### src/rtl/nanov_serial_alu_if.sv
// nanov_serial_alu_if -- request/response bundle for the bit-serial ALU.
//   start/op/a/b : request, driven by the master and sampled by the ALU when idle
//   busy/done/d  : status and result, driven by the ALU
// Modports: master (requester side), slave (ALU side).
interface nanov_serial_alu_if #(
   parameter int XLEN = 32
);
   logic            start;
   logic [3:0]      op;
   logic [XLEN-1:0] a;
   logic [XLEN-1:0] b;
   logic            busy;
   logic            done;
   logic [XLEN-1:0] d;

   modport master (output start, op, a, b, input  busy, done, d);
   modport slave  (input  start, op, a, b, output busy, done, d);
endinterface

### src/rtl/nanov_serial_alu.sv
// nanov_serial_alu -- bit-serial 32-bit integer ALU for the nanoV RV32E core.
// One operand bit per clock, LSB first, through a 1-bit add/logic cell with a
// registered carry. 32 processing cycles per operation; d updates with a
// one-cycle done pulse.
// Ports:
//   clk  : rising-edge clock
//   rstn : asynchronous active-low reset
//   bus  : slave side of nanov_serial_alu_if (start/op/a/b in, busy/done/d out)
// op[2:0] = RISC-V funct3, op[3] = instr bit 30 (SUB select).
// Build option: define NANOV_ALU_CMP_EN to enable SLT/SLTU; otherwise ops
// 010/011 return 0 with unchanged timing.
module nanov_serial_alu #(
   parameter int XLEN = 32
) (
   input  logic             clk,
   input  logic             rstn,
   nanov_serial_alu_if.slave bus
);
   localparam int            CW   = $clog2(XLEN);
   localparam logic [CW-1:0] LAST = CW'(XLEN - 1);

   typedef enum logic {S_IDLE, S_RUN} state_t;

   state_t          state, state_nxt;
   logic [CW-1:0]   cnt;
   logic            cy_q;
   logic [3:0]      op_q;
   logic [XLEN-1:0] a_sr, b_sr;
   logic [XLEN-2:0] res_sr;   // bits already produced, newest at the top
   logic [XLEN-1:0] d_q;
   logic            done_q;

   logic accept, step, last, busy_c;

   // ---------------- FSM: state register ----------------
   always_ff @(posedge clk or negedge rstn) begin
      if (!rstn) state <= S_IDLE;
      else       state <= state_nxt;
   end

   // ---------------- FSM: next state ----------------
   always_comb begin
      state_nxt = state;
      case (state)
         S_IDLE: if (bus.start)     state_nxt = S_RUN;
         S_RUN:  if (cnt == LAST)   state_nxt = S_IDLE;
         default:                   state_nxt = S_IDLE;
      endcase
   end

   // ---------------- FSM: outputs ----------------
   always_comb begin
      busy_c = (state == S_RUN);
      accept = (state == S_IDLE) && bus.start;
      step   = (state == S_RUN);
      last   = step && (cnt == LAST);
   end

   // ---------------- 1-bit cell ----------------
   logic            binv, ak, bk, bki, s, cout, rbit;
   logic [XLEN-1:0] res_nxt, fin;

   always_comb begin
      binv    = op_q[1] | op_q[3];
      ak      = a_sr[0];
      bk      = b_sr[0];
      bki     = bk ^ binv;
      s       = ak ^ bki ^ cy_q;
      cout    = (ak & bki) | (ak & cy_q) | (bki & cy_q);
      case (op_q[2:0])
         3'b000:  rbit = s;
         3'b100:  rbit = ak ^ bk;
         3'b110:  rbit = ak | bk;
         3'b111:  rbit = ak & bk;
         default: rbit = 1'b0;   // compares resolve at bit 31; shifts live elsewhere
      endcase
      res_nxt = {rbit, res_sr};
      fin     = res_nxt;
`ifdef NANOV_ALU_CMP_EN
      // On the last bit the signed/unsigned less-than replaces the whole word.
      // Operand signs differ -> A negative decides; else the sign of A-B does.
      if (op_q[2:1] == 2'b01)
         fin = {{(XLEN-1){1'b0}}, op_q[0] ? ~cout : ((ak != bk) ? ak : s)};
`endif
   end

   // ---------------- datapath ----------------
   always_ff @(posedge clk or negedge rstn) begin
      if (!rstn) begin
         cnt    <= '0;
         cy_q   <= 1'b0;
         op_q   <= '0;
         a_sr   <= '0;
         b_sr   <= '0;
         res_sr <= '0;
         d_q    <= '0;
         done_q <= 1'b0;
      end else begin
         done_q <= 1'b0;
         if (accept) begin
            op_q <= bus.op;
            a_sr <= bus.a;
            b_sr <= bus.b;
            cnt  <= '0;
            cy_q <= bus.op[1] | bus.op[3];   // carry-in of 1 completes the two's complement
         end else if (step) begin
            a_sr   <= a_sr >> 1;
            b_sr   <= b_sr >> 1;
            cy_q   <= cout;
            cnt    <= cnt + 1'b1;
            res_sr <= res_nxt[XLEN-1:1];
            if (last) begin
               d_q    <= fin;
               done_q <= 1'b1;
            end
         end
      end
   end

   assign bus.busy = busy_c;
   assign bus.done = done_q;
   assign bus.d    = d_q;
endmodule

### src/flat_wrapper.sv
// flat-port wrapper written by rule: the top's interface ports become plain ports
module nanov_serial_alu_flat 
#(
   parameter int XLEN = 32
)
  (clk, rstn, bus_start, bus_op, bus_a, bus_b, bus_busy, bus_done, bus_d);
  nanov_serial_alu_if #(.XLEN(XLEN)) bus_i ();
  input  logic clk;
  input  logic rstn;
  input wire logic [$bits(bus_i.start)-1:0] bus_start;
  input wire logic [$bits(bus_i.op)-1:0] bus_op;
  input wire logic [$bits(bus_i.a)-1:0] bus_a;
  input wire logic [$bits(bus_i.b)-1:0] bus_b;
  output wire logic [$bits(bus_i.busy)-1:0] bus_busy;
  output wire logic [$bits(bus_i.done)-1:0] bus_done;
  output wire logic [$bits(bus_i.d)-1:0] bus_d;
  assign bus_i.start = bus_start;
  assign bus_i.op = bus_op;
  assign bus_i.a = bus_a;
  assign bus_i.b = bus_b;
  assign bus_busy = bus_i.busy;
  assign bus_done = bus_i.done;
  assign bus_d = bus_i.d;
  nanov_serial_alu #(.XLEN(XLEN)) u_core (.clk(clk), .rstn(rstn), .bus(bus_i));
endmodule
### config.mk
export PLATFORM = ihp-sg13g2
export DESIGN_NAME = nanov_serial_alu_flat
export DESIGN_NICKNAME = d
export VERILOG_FILES = /design/src/rtl/nanov_serial_alu_if.sv /design/src/rtl/nanov_serial_alu.sv /design/src/flat_wrapper.sv
export SDC_FILE = /design/constraint.sdc
export NUM_CORES = 1
export LEC_CHECK = 0
export ABC_AREA = 1
export BUFFER_PORTS_ARGS = -buffer_cell sg13g2_buf_2
export CAP_MARGIN = 20
export CORE_ASPECT_RATIO = 1.1
export CORE_UTILIZATION = 50
export DETAILED_ROUTE_END_ITERATION = 12
export HOLD_SLACK_MARGIN = 0.08
export PLACE_DENSITY = 0.74
export SLEW_MARGIN = 15
export SYNTH_ARGS = -nofsm -noshare
export SYNTH_HDL_FRONTEND = slang
export SYNTH_SLANG_ARGS = --single-unit
### constraint.sdc
create_clock -name clk -period 2.1 [get_ports clk]
set_clock_uncertainty 0.15 [all_clocks]
set_input_delay 0.21 -clock clk [delete_from_list [all_inputs] [get_ports clk]]
set_output_delay 0.21 -clock clk [all_outputs]
set_load 0.005 [all_outputs]
### ihp-sg13g2_excerpts/config.mk
# From ihp-sg13g2/config.mk (excerpt)
# The design's config.mk overrides what is set with ?=.
export DONT_USE_CELLS += \
sg13g2_lgcp_1 \
sg13g2_sighold \
sg13g2_slgcp_1 \
sg13g2_dfrbp_2
export IO_PLACER_V ?= Metal2
export IO_PLACER_H ?= Metal3
export CORE_MARGIN ?= 17.5
export PLACE_DENSITY ?= 0.65
export MIN_ROUTING_LAYER    ?= Metal2
export MAX_ROUTING_LAYER    ?= Metal5
### ihp-sg13g2_excerpts/tech.lef
# From ihp-sg13g2/lef/sg13g2_tech.lef (excerpt)
LAYER Metal2
  TYPE ROUTING ;
  DIRECTION VERTICAL ;
  PITCH 0.48 ;
  WIDTH 0.20 ;
END Metal2
LAYER Metal3
  TYPE ROUTING ;
  DIRECTION HORIZONTAL ;
  PITCH 0.42 ;
  WIDTH 0.20 ;
END Metal3
LAYER Metal4
  TYPE ROUTING ;
  DIRECTION VERTICAL ;
  PITCH 0.48 ;
  WIDTH 0.20 ;
END Metal4
LAYER Metal5
  TYPE ROUTING ;
  DIRECTION HORIZONTAL ;
  PITCH 0.42 ;
  WIDTH 0.20 ;
END Metal5
# From ihp-sg13g2/lef/sg13g2_stdcell.lef (excerpt)
SITE CoreSite
  CLASS CORE ;
  SIZE 0.48 BY 3.78 ;
END CoreSite
### ihp-sg13g2_excerpts/setRC.tcl
# From ihp-sg13g2/setRC.tcl (excerpt)
# Resistance in kohm and capacitance in pF, per um of wire. Final timing uses extracted values instead.
set_layer_rc -layer Metal2 -resistance 2.53519E-03 -capacitance 1.69121E-04
set_layer_rc -layer Metal3 -resistance 1.54329E-03 -capacitance 1.82832E-04
set_layer_rc -layer Metal4 -resistance 6.31424E-04 -capacitance 1.66454E-04
set_layer_rc -layer Metal5 -resistance 6.84051E-04 -capacitance 8.57431E-05
set_wire_rc -signal -resistance 2.07259E-03 -capacitance 1.73072E-04
set_wire_rc -clock -resistance 2.48603E-03 -capacitance 1.44812E-04
### ihp-sg13g2_excerpts/cells.lib
/* An excerpt, not the whole library; the values are those that the flow read. It holds, for a
   selection of cell families, the type with the most total area after synthesis (run 1). Some cells
   of the worst setup path after synthesis (run 1) are included. Delay tables are given for some
   arcs of that path. Everything else is left out. */
/* ihp-sg13g2/lib/sg13g2_stdcell_typ_1p20V_25C.lib */
library (sg13g2_stdcell_typ_1p20V_25C) {
  delay_model : table_lookup;
  capacitive_load_unit (1,pf);
  leakage_power_unit : "1pW";
  time_unit : "1ns";
  voltage_unit : "1V";
  nom_temperature : 25;
  nom_voltage : 1.2;
  operating_conditions (sg13g2_stdcell_typ_1p20V_25C) {
    process : 1;
    temperature : 25;
    voltage : 1.2;
  }
  lu_table_template (TIMING_DELAY_7x7ds1) {
    variable_1 : input_net_transition;
    variable_2 : total_output_net_capacitance;
  }
  cell (sg13g2_a21oi_2) {
    area : 14.5152;
    cell_leakage_power : 228.946;
    pin (Y) {
      direction : "output";
      function : "!((A1*A2)+B1)";
      max_capacitance : 0.6;
    }
    pin (A1) {
      direction : "input";
      capacitance : 0.00581304;
    }
    pin (A2) {
      direction : "input";
      capacitance : 0.00608028;
    }
    pin (B1) {
      direction : "input";
      capacitance : 0.00564011;
    }
  }
  cell (sg13g2_dfrbpq_1) {
    area : 48.9888;
    cell_leakage_power : 510.516;
    pin (Q) {
      direction : "output";
      function : "IQ";
      max_capacitance : 0.3;
    }
    pin (CLK) {
      direction : "input";
      capacitance : 0.00276968;
    }
    pin (D) {
      direction : "input";
      capacitance : 0.00141962;
    }
    pin (RESET_B) {
      direction : "input";
      capacitance : 0.00508666;
    }
    ff (IQ,IQN) {
      clear : "RESET_B'";
      clocked_on : "CLK";
      next_state : "D";
    }
  }
  cell (sg13g2_inv_2) {
    area : 7.2576;
    pin (Y) {
      direction : "output";
      function : "!(A)";
      max_capacitance : 0.6;
      timing () {
        related_pin : "A";
        timing_sense : negative_unate;
        timing_type : combinational;
        cell_rise (TIMING_DELAY_7x7ds1) {
          index_1 ("0.0186, 0.0966, 0.174, 0.3294, 0.6408, 1.263, 2.5074");
          index_2 ("0.001, 0.0468, 0.078, 0.1296, 0.216, 0.36, 0.6");
          values ( \
            "0.0178818, 0.0843021, 0.127549, 0.198992, 0.318416, 0.517816, 0.849262", \
            "0.0336635, 0.126716, 0.171697, 0.243441, 0.362913, 0.562381, 0.893961", \
            "0.0413265, 0.160105, 0.210484, 0.285225, 0.40538, 0.604393, 0.936297", \
            "0.0504743, 0.212087, 0.275556, 0.362528, 0.490817, 0.692684, 1.02415", \
            "0.0607632, 0.287058, 0.372857, 0.486796, 0.641531, 0.862875, 1.20346", \
            "0.0707555, 0.383972, 0.507, 0.661913, 0.86813, 1.14253, 1.5285", \
            "0.0768273, 0.504002, 0.678295, 0.903117, 1.18919, 1.56176, 2.05379" \
          );
        }
      }
    }
    pin (A) {
      direction : "input";
      capacitance : 0.00567488;
    }
  }
  cell (sg13g2_nand2_1) {
    area : 7.2576;
    cell_leakage_power : 81.2456;
    pin (Y) {
      direction : "output";
      function : "!(A*B)";
      max_capacitance : 0.3;
    }
    pin (A) {
      direction : "input";
      capacitance : 0.00288593;
    }
    pin (B) {
      direction : "input";
      capacitance : 0.00297812;
    }
  }
  cell (sg13g2_nand2_2) {
    area : 10.8864;
    pin (Y) {
      direction : "output";
      function : "!(A*B)";
      max_capacitance : 0.6;
      timing () {
        related_pin : "A";
        timing_sense : negative_unate;
        timing_type : combinational;
        cell_fall (TIMING_DELAY_7x7ds1) {
          index_1 ("0.0186, 0.0966, 0.174, 0.3294, 0.6408, 1.263, 2.5074");
          index_2 ("0.001, 0.0468, 0.078, 0.1296, 0.216, 0.36, 0.6");
          values ( \
            "0.027759, 0.128487, 0.194985, 0.3049, 0.488909, 0.795165, 1.30555", \
            "0.0486642, 0.169885, 0.237191, 0.347275, 0.531201, 0.837848, 1.34838", \
            "0.0604594, 0.205843, 0.277278, 0.388975, 0.572965, 0.879277, 1.39052", \
            "0.0763355, 0.262417, 0.345925, 0.467489, 0.655471, 0.962134, 1.4726", \
            "0.099341, 0.346731, 0.452737, 0.598365, 0.809961, 1.12933, 1.64114", \
            "0.131764, 0.467953, 0.607116, 0.796369, 1.05556, 1.42464, 1.97195", \
            "0.178595, 0.631576, 0.82412, 1.07624, 1.41814, 1.88283, 2.53313" \
          );
        }
      }
    }
    pin (A) {
      direction : "input";
      capacitance : 0.00559162;
    }
    pin (B) {
      direction : "input";
      capacitance : 0.00571313;
    }
  }
}
# Use of the excerpt's cells after synthesis (run 1)
[synth_cells_by_type]
columns = ["lib_cell", "count", "total_area_um2"]
rows = [
  ["dfrbpq_1", 139, 6809.4],
  ["nand2_1", 238, 1727.3],
  ["a21oi_2", 27, 391.9],
  ["nand2_2", 4, 43.5],
  ["inv_2", 3, 21.8],
  ["types not in the excerpt (16)", 239, 2206.2],
  ["total", 650, 11200.2],
]

# Slew, load and delay along the worst setup path after synthesis (run 1)
# OpenSTA, ideal clock, no wires.
[synth_launch]
path_kind = "reg2reg"
launch_clock_arrival_ns = 0.0000
[synth_arcs]
columns = ["lib_cell", "pins", "edges", "in_slew_ns", "fanout", "output_load_pF", "arc_delay_ns", "t_out_ns"]
rows = [
  ["dfrbpq_1", "CLK to Q", "rise to rise", 0.0000, 4, 0.0155, 0.1895, 0.1895],
  ["nand2_2", "B to Y", "rise to fall", 0.0728, 1, 0.0056, 0.0610, 0.2505],
  ["inv_2", "A to Y", "fall to rise", 0.0363, 3, 0.0117, 0.0384, 0.2889],
  ["nand2_2", "A to Y", "rise to fall", 0.0342, 2, 0.0057, 0.0426, 0.3315],
  ["inv_1", "A to Y", "fall to rise", 0.0324, 1, 0.0057, 0.0383, 0.3698],
  ["nand2_2", "A to Y", "rise to fall", 0.0338, 2, 0.0086, 0.0492, 0.4190],
  ["nor2_2", "B to Y", "fall to rise", 0.0425, 2, 0.0114, 0.0709, 0.4899],
  ["buf_8", "A to X", "rise to rise", 0.0681, 10, 0.0866, 0.1137, 0.6036],
  ["buf_16", "A to X", "rise to rise", 0.0573, 10, 0.0575, 0.0859, 0.6896],
  ["nor2_2", "B to Y", "rise to fall", 0.0298, 1, 0.0055, 0.0287, 0.7182],
  ["a21oi_2", "B1 to Y", "fall to rise", 0.0267, 1, 0.0014, 0.0441, 0.7623],
]
[synth_capture]
arrival_time_ns = 0.7623
required_ns = 1.8298
path_slack_ns = 1.0675

==> results of run 1 <==
-- cell usage after synthesis --
library cell / n / area, sq um
mux2_1: 2 / 36.3
nor3_1: 2 / 18.1
nor2_1: 18 / 131
inv_2: 3 / 21.8
o21ai_1: 39 / 354
a22oi_1: 2 / 21.7
dfrbpq_1: 139 / 6810
inv_1: 41 / 223
nor2_2: 21 / 229
buf_2: 16 / 145
nand2_1: 238 / 1730
buf_4: 2 / 29.0
buf_8: 4 / 94.3
nand3_1: 68 / 617
nand2b_1: 1 / 9.07
a21o_1: 1 / 12.7
a21oi_2: 27 / 392
buf_16: 3 / 136
a21oi_1: 7 / 63.5
buf_1: 12 / 87.1
nand2_2: 4 / 43.5
-- through the flow --
stage / util [%] / cells / power [mW] / setup WS (ps) / instance area, sq um
after floorplan: - / 650 / 6.59 / 1070 / 11200
after global routing: 67.9 / 926 / 11.0 / 347 / 15000
after global placement: 55.5 / 794 / 7.13 / 656 / 12200
final: 67.9 / 926 / 10.5 / 485 / 15000
after CTS: 67.9 / 926 / 10.6 / 492 / 15000
after detailed placement: 55.5 / 794 / 7.24 / 567 / 12200
-- sequential cells by signal, summed over array words and instances, names as in the netlist --
signal / flops
u_core.bus.done: 1
u_core.cy_q: 1
u_core.bus.busy: 1
u_core.op_q: 4
u_core.b_sr: 32
u_core.a_sr: 32
u_core.cnt: 5
u_core.res_sr: 31
u_core.bus.d: 32
-- area by class of cell --
cell class	count	area share [%]
timing repair buffer	253	18.0
clock buffer	49	10.1
clock inverter	11	0.400
sequential	139	45.5
inverter	44	1.64
multi-input combinational	430	24.4
-- per-layer routing --
metal	up-vias	GRT usage, %
Metal5	-	0
Metal1	2732	-
Metal2	2277	21.9
Metal3	81	12.7
Metal4	0	0.0660
-- layout by cell type (no fill, tap or decap), types with 7 or more instances in the layout --
| cell | instances |
|---|---|
| dlygate4sd3_1 | 72 |
| buf_16 | 16 |
| buf_1 | 72 |
| nand2_1 | 238 |
| buf_2 | 109 |
| a21oi_2 | 27 |
| dfrbpq_1 | 139 |
| inv_1 | 52 |
| nor2_1 | 18 |
| nor2_2 | 21 |
| o21ai_1 | 39 |
| a21oi_1 | 7 |
| nand3_1 | 68 |
| buf_8 | 33 |
-- cells by family (layout without fill, tap and decap cells) --
family                 after synthesis  count (layout)  share of synthesized area (%)
AOI/OAI and AO/OA                   76              76                           7.53
muxes                                2               2                          0.324
and+or+nand+nor                    352             352                           24.8
buffers and inverters               81             357                           6.58
DFF                                139             139                           60.8
-- worst min-delay path by stage --
stage | startpoint | endpoint | slack (ps) | cells after the start
after floorplan | u_core.cnt[4] | u_core.cnt[4] | 110 | 2
after global placement | u_core.res_sr[1] | u_core.res_sr[0] | 120 | 2
after detailed placement | u_core.res_sr[20] | u_core.res_sr[19] | 130 | 2
after CTS | rstn | u_core.cnt[1] | 80 | 2
after global routing | rstn | u_core.cnt[3] | 100 | 2
final | rstn | u_core.cnt[0] | 80 | 2
-- where the power goes --
part,switching (mW),internal (mW)
Sequential,0.391,5.11
Clock,0.937,2.27
Combinational,0.969,0.853
-- repair_timing --
action / 4_1_cts / 5_1_grt
setup buffers: 0 / 0
endpoints found under the setup margin: 0 / 0
hold endpoints to repair: 72 / 0
hold buffers: 72 / 0
==> impl_metrics.json, run 1 <==
{
  "worst_path_dominant_cell_family": "buffers and inverters",
  "endpoint_kind": "flip-flop",
  "overflow": 0,
  "grt_pass1_wl_um": 34000,
  "grt_pass1_vias": 5463,
  "r2r-start": "u_core.bus.busy",
  "layout_min_cycle_time_ps": 1620,
  "syn-cell-area_sq_um": 11200,
  "highest_layer": "Metal4",
  "drc": 0,
  "wl_metal3_um": 8710,
  "io_buffers": 104,
  "antenna_found_initial": 0,
  "leakagePower_nw": 575,
  "avgSynthCellArea_sq_um": 17.2,
  "totalWireLength_um": 20800,
  "dr_wl_metal4_um": 412,
  "ctsResizeCount": 0,
  "fin_nets": 988,
  "maxCapViolCount": 0,
  "yosysSeqAreaShare_pct": 60.8,
  "crit_top_cell": "buf_1",
  "worstReg2RegEnd": "u_core.a_sr[2]",
  "fmax_mhz": 619,
  "hpwl_um": 14800,
  "p_per_area_nw_per_um2": 704,
  "antenna_left": 0,
  "fanout_violations": 1,
  "grt_usage_pct": 8.43,
  "root_buffer": "buf_8",
  "setup_violations": 0,
  "metal2_length_um": 11600,
  "n_antenna_cell": 0,
  "fillers": 998,
  "arrival_ps": 1710,
  "worstPathMaxFanout": 8,
  "cts_made_buffers": 49,
  "die_area_sq_um": 34100,
  "crit_type": "reg -> reg",
  "vias_per_cell": 5.50,
  "required_ps": 2190,
  "synth_cell_types": 21,
  "startpoint_type": "flip-flop",
  "clock_latency_ps": 360,
  "hold_path_class": "in -> async",
  "coreArea_sq_um": 22000,
  "nWellTaps": 0,
  "maxSlewViolCount": 0,
  "synth_warnings": 1,
  "drtPass1Iterations": 4,
  "syn_inst": 650,
  "wl_per_cell_um": 22.4,
  "tritoncts": "built",
  "area_growth_pct": 33.6,
  "cp-startpoint": "u_core.bus.busy",
  "clkTransAtPathRegs_ps": 30,
  "initial_core_util_pct": 50.9,
  "worst-path-stages": 6,
  "crit_path_end": "u_core.a_sr[2]",
  "slowest_stage": "dlygate4sd3_1",
  "grt_max_degree": 17,
  "gp_congestion": 0.529,
  "hold_viol": 0,
  "post-route-period-util_pct": 76.9,
  "peakVddDrop_mv": 8.69,
  "fin_setup_tns_ps": 0,
  "multiInputGateArea_sq_um": 3650,
  "htreeDepth": 5,
  "ff2ff_path_depth": 6,
  "ys_ff_latch": 139,
  "path_cells": "buf_1 > buf_1 > buf_1 > nand2_1 > nand3_1 > dlygate4sd3_1",
  "rrSetupSlack_ps": 480,
  "drive_above_1_share_pct": 23.0,
  "die_y_um": 192,
  "clock-sinks": 139,
  "cp_num_buf_inv": 4,
  "status": "finished with violations",
  "dr_total_vias": 5090,
  "slowest_delay_ps": 370,
  "max_slew_margin_pct": 87.0,
  "syn_nets": 721,
  "violations": "fanout limit",
  "cts.path.max_buffers": 3,
  "worstMarginPinSlew_ps": 326,
  "rsz0062_at_grt": "false",
  "rows": 41,
  "timing.hold.ws_ps": 84.2,
  "die_x_um": 178,
  "drt_iter0_markers": 226,
  "seqCellArea_sq_um": 6810,
  "io_pins": 105
}
No activity file was read; power rests on OpenSTA's default activity.
==> run 2, diff against run 1 <==
--- a/config.mk
+++ b/config.mk
@@ -12,7 +12,7 @@
 export CORE_UTILIZATION = 50
 export DETAILED_ROUTE_END_ITERATION = 12
 export HOLD_SLACK_MARGIN = 0.08
-export PLACE_DENSITY = 0.74
+export PLACE_DENSITY = 0.77
 export SLEW_MARGIN = 15
 export SYNTH_ARGS = -nofsm -noshare
 export SYNTH_HDL_FRONTEND = slang
==> constraint.sdc (replaced) <==
create_clock -name clk -period 1.4 [get_ports clk]
set_clock_uncertainty 0.15 [all_clocks]
set_input_delay 0.14 -clock clk [delete_from_list [all_inputs] [get_ports clk]]
set_output_delay 0.14 -clock clk [all_outputs]
set_load 0.005 [all_outputs]
==> impl_metrics.json, run 2 (synthesis results as in run 1) <==
{
  "leakagePower_nw": 571,
  "max_slew_margin_pct": 90.6,
  "overflow": 0,
  "peakVddDrop_mv": 14.8,
  "violations": "fanout limit",
  "grt_max_degree": 17,
  "fin_cells": 930,
  "fin_setup_tns_ps": 0,
  "dr_total_vias": 5187,
  "totalWireLength_um": 21700,
  "hold_path_class": "reg -> reg",
  "maxCapViolCount": 0,
  "layout_min_cycle_time_ps": 1290,
  "rsz0062_at_grt": "false",
  "post-route-period-util_pct": 92.0,
  "hold_viol": 0,
  "wl_metal3_um": 8840,
  "grt_pass1_vias": 5440,
  "nWellTaps": 0,
  "die_x_um": 178,
  "layout_commonest_cell": "nand2_1",
  "clkTransAtPathRegs_ps": 30,
  "layout_common_cells": "237 x nand2_1, 139 x dfrbpq_1, 119 x buf_2",
  "grt_usage_pct": 8.75,
  "clock-sinks": 139,
  "setup_violations": 0,
  "io_pins": 105,
  "antenna_found_initial": 0,
  "p_per_area_nw_per_um2": 1050,
  "dr_wl_metal4_um": 647,
  "drc": 0,
  "maxSlewViolCount": 0,
  "initial_core_util_pct": 50.9,
  "die_area_sq_um": 34100,
  "grt_pass1_wl_um": 34500,
  "io_buffers": 104,
  "status": "finished with violations",
  "gp_congestion": 0.529,
  "drt_iter0_markers": 277,
  "highest_layer": "Metal4",
  "vias_per_cell": 5.58,
  "worstMarginPinSlew_ps": 236,
  "total_power_mw": 15.9,
  "drive_above_1_share_pct": 24.9,
  "drtPass1Iterations": 4,
  "cts_made_buffers": 49,
  "worstPathMaxFanout": 8,
  "clock_latency_ps": 370,
  "metal2_length_um": 12200,
  "tritoncts": "built",
  "wl_per_cell_um": 23.3,
  "coreArea_sq_um": 22000,
  "cts.path.max_buffers": 3,
  "root_buffer": "buf_8",
  "hpwl_um": 15000,
  "crit_type": "reg -> out",
  "final_util_pct": 68.6,
  "arrival_ps": 1000,
  "hold_path_depth": 2,
  "n_antenna_cell": 0,
  "die_y_um": 192,
  "htreeDepth": 5,
  "required_ps": 1110,
  "startpoint_type": "flip-flop",
  "fillers": 980,
  "fanout_violations": 1,
  "fin_nets": 992,
  "antenna_left": 0,
  "fmax_mhz": 776,
  "dp.cells": 799,
  "rows": 41,
  "endpoint_kind": "output pin",
  "area_growth_pct": 34.8,
  "ff2ff_path_depth": 5
}
[run 2: critical path: stages (launching register included)]
cell and delay, ps:
dfrbpq_1 250, buf_2 150, buf_2 140, buf_2 100
[run 2: metrics by stage]
stage | hold slack (ps) | setup slack (ps) | cell area (sq um)
after global placement | 126 | 177 | 12300
after detailed placement | 128 | 58.0 | 12400
final | 134 | 111 | 15100
after CTS | 123 | 16.6 | 15100
after floorplan | 87.0 | 368 | 11200
after global routing | 120 | 6.99 | 15100
[run 2: final cells by class]
class	instances	area, sq um	share of cell area, %
Clock buffer	49	1500	9.96
Timing Repair Buffer	257	2820	18.7
Inverter	44	247	1.63
Clock inverter	11	59.9	0.397
Multi-Input combinational cell	430	3660	24.2
Sequential cell	139	6810	45.1
[run 2: path summary, 6_finish.rpt]
path	startpoint	to	slack, ps
min reg2reg	u_core.res_sr[11]	u_core.res_sr[10]	130
max in group asynchronous	rstn	u_core.bus.d[18]	410
min	u_core.res_sr[11]	u_core.res_sr[10]	130
max	u_core.bus.busy	bus_busy	110
max reg2reg	u_core.bus.busy	u_core.b_sr[4]	130
min in group asynchronous	rstn	u_core.b_sr[15]	320
[run 2: per-layer routing]
layer,GRT usage [%],up-vias
Metal2,23.3,2350
Metal1,-,2731
Metal5,0,-
Metal3,12.7,106
Metal4,0.106,0
[run 2: timing repair]
action / in CTS / in global routing
hold buffers: 71 / 0
resized for setup: 1 / 4
hold endpoints to repair: 91 / 0
setup endpoints to repair: 1 / 21
setup buffers: 0 / 0
[run 2: report_power, final]
group	total, mW	switching, mW	internal [mW]
combinational	2.79	1.50	1.29
clock	4.82	1.42	3.41
sequential	8.25	0.584	7.67
total	15.9	3.50	12.4
==> run 3, diff against run 2 <==
==> constraint.sdc (replaced) <==
create_clock -name clk -period 1.1 [get_ports clk]
set_clock_uncertainty 0.15 [all_clocks]
set_input_delay 0.11 -clock clk [delete_from_list [all_inputs] [get_ports clk]]
set_output_delay 0.11 -clock clk [all_outputs]
set_load 0.005 [all_outputs]
==> impl_metrics.json, run 3 (synthesis results as in run 1) <==
{
  "fin_setup_tns_ps": -702,
  "hold_path_class": "in -> reg",
  "p_per_area_nw_per_um2": 1300,
  "drive_above_1_share_pct": 31.6,
  "hpwl_um": 15200,
  "wl_per_cell_um": 25.1,
  "hold_viol": 0,
  "slowest_stage": "dfrbpq_2",
  "finalWorstSetupSlack_ps": -47.5,
  "vias_per_cell": 5.71,
  "required_ps": 1190,
  "cp_num_buf_inv": 5,
  "clkTransAtPathRegs_ps": 30,
  "totalWireLength_um": 24400,
  "maxSlewViolCount": 0,
  "rsz0062_at_grt": "true",
  "crit_type": "reg -> reg",
  "die_area_sq_um": 34100,
  "io_pins": 105,
  "drt_iter0_markers": 368,
  "status": "finished with violations",
  "setup_violations": 26,
  "clock-sinks": 139,
  "arrival_ps": 1240,
  "maxCapViolCount": 0,
  "seqCellArea_sq_um": 6820,
  "area_growth_pct": 46.7,
  "tritoncts": "built",
  "coreArea_sq_um": 22000,
  "violations": "fanout limit, setup timing",
  "multiInputGateArea_sq_um": 3740,
  "layout_commonest_cell": "nand2_1",
  "min_from": "bus_a[18]",
  "grt_max_degree": 17,
  "overflow": 0,
  "peakVddDrop_mv": 17.5,
  "antenna_found_initial": 0,
  "ff2ff_path_depth": 11,
  "startpoint_type": "flip-flop",
  "die_y_um": 192,
  "hold_path_depth": 4,
  "total_power_mw": 21.3,
  "initial_core_util_pct": 50.9,
  "worstPathMaxFanout": 4,
  "path_cells": "nand2_2 > inv_2 > nand2_2 > inv_2 > nand2_2 > nor2_2 > buf_8 > buf_16 > buf_16 > nor2_2 > a21oi_2",
  "fanout_violations": 1,
  "drtPass1Iterations": 4,
  "cts.path.max_buffers": 3,
  "r2r-start": "u_core.cnt[0]",
  "worstReg2RegEnd": "u_core.bus.d[0]",
  "dr_total_vias": 5554,
  "root_buffer": "buf_8",
  "cp-startpoint": "u_core.cnt[0]",
  "drc": 0,
  "worstMarginPinSlew_ps": 245,
  "layout_common_cells": "232 x nand2_1, 133 x dfrbpq_1, 128 x buf_2",
  "n_antenna_cell": 0,
  "gp_congestion": 0.529,
  "htreeDepth": 5,
  "grt_pass1_vias": 5621,
  "worst_path_dominant_cell_family": "buffers and inverters",
  "die_x_um": 178,
  "fmax_mhz": 871,
  "post-route-period-util_pct": 104,
  "fillers": 848,
  "clock_latency_ps": 370,
  "rrSetupSlack_ps": -50,
  "grt_pass1_wl_um": 38000,
  "crit_top_cell": "nand2_2",
  "timing.hold.ws_ps": 138,
  "rows": 41,
  "nWellTaps": 0,
  "fin_nets": 1035,
  "cts_made_buffers": 49,
  "antenna_left": 0,
  "endpoint_kind": "flip-flop",
  "slowest_delay_ps": 190,
  "max_slew_margin_pct": 90.2,
  "holdPathEnd": "u_core.a_sr[18]",
  "grt_usage_pct": 9.68,
  "layout_min_cycle_time_ps": 1150,
  "leakagePower_nw": 536,
  "io_buffers": 104
}
[run 3: cell count changes in the layout (fill, tap and decap cells not counted), moves of 6 or more]
cell      delta
buf_8       +18
buf_16      +15
buf_2        +9
nor2_1       -9
nor2_2       +9
dfrbpq_1     -6
dfrbpq_2     +6
[run 3: area by class of cell]
cell class / count / share of cell area (%)
clock buffers: 49 / 9.16
clock inverters: 11 / 0.365
inverters: 44 / 1.58
multi-input cells: 430 / 22.8
flip-flops and latches: 139 / 41.5
repair buffers: 300 / 24.6
[run 3: worst max path at each step]
| stage | cells past startpoint | slack (ps) | to |
|---|---|---|---|
| floorplan | 10 | 70 | u_core.bus.d[12] |
| global placement | 5 | -30 | u_core.b_sr[6] |
| detailed placement | 10 | -200 | u_core.bus.d[28] |
| CTS | 4 | -40 | bus_busy |
| global route | 11 | -120 | u_core.bus.d[1] |
| finish | 11 | -50 | u_core.bus.d[0] |
[run 3: report_power, final]
group | switching [mW] | internal, mW
sequential | 0.798 | 9.78
combinational | 2.19 | 2.34
clock | 1.86 | 4.34
total | 4.85 | 16.5
[run 3: stage by stage]
stage               worst slack, ps  util (%)  std cells  cell area, sq um
floorplan                      67.5         -        650             11200
global placement              -26.4      57.4        818             12600
detailed placement             -202      57.5        821             12700
CTS                           -40.0      72.9        966             16000
global route                   -119      74.6        973             16400
finish                        -47.5      74.6        973             16400
[run 3: repair_timing]
item | CTS | global route
setup endpoints to repair | 60 | 105
hold endpoints to repair | 90 | 0
pin swaps | 7 | 11
hold buffers | 70 | 0
resized for setup | 61 | 56
setup buffers | 15 | 10
[run 3: worst reg2reg max path, stage by stage (launching register included)]
cell and delay [ps]:
dfrbpq_2 190, nand2_2 50, inv_2 30, nand2_2 50, inv_2 30, nand2_2 50
nor2_2 100, buf_8 110, buf_16 80, buf_16 70, nor2_2 40, a21oi_2 60
[run 3: layer usage]
metal,routed length (um),GRT usage (%)
Metal2,14300,26.8
Metal3,9310,13.2
Metal4,792,0.158
Metal5,0,0
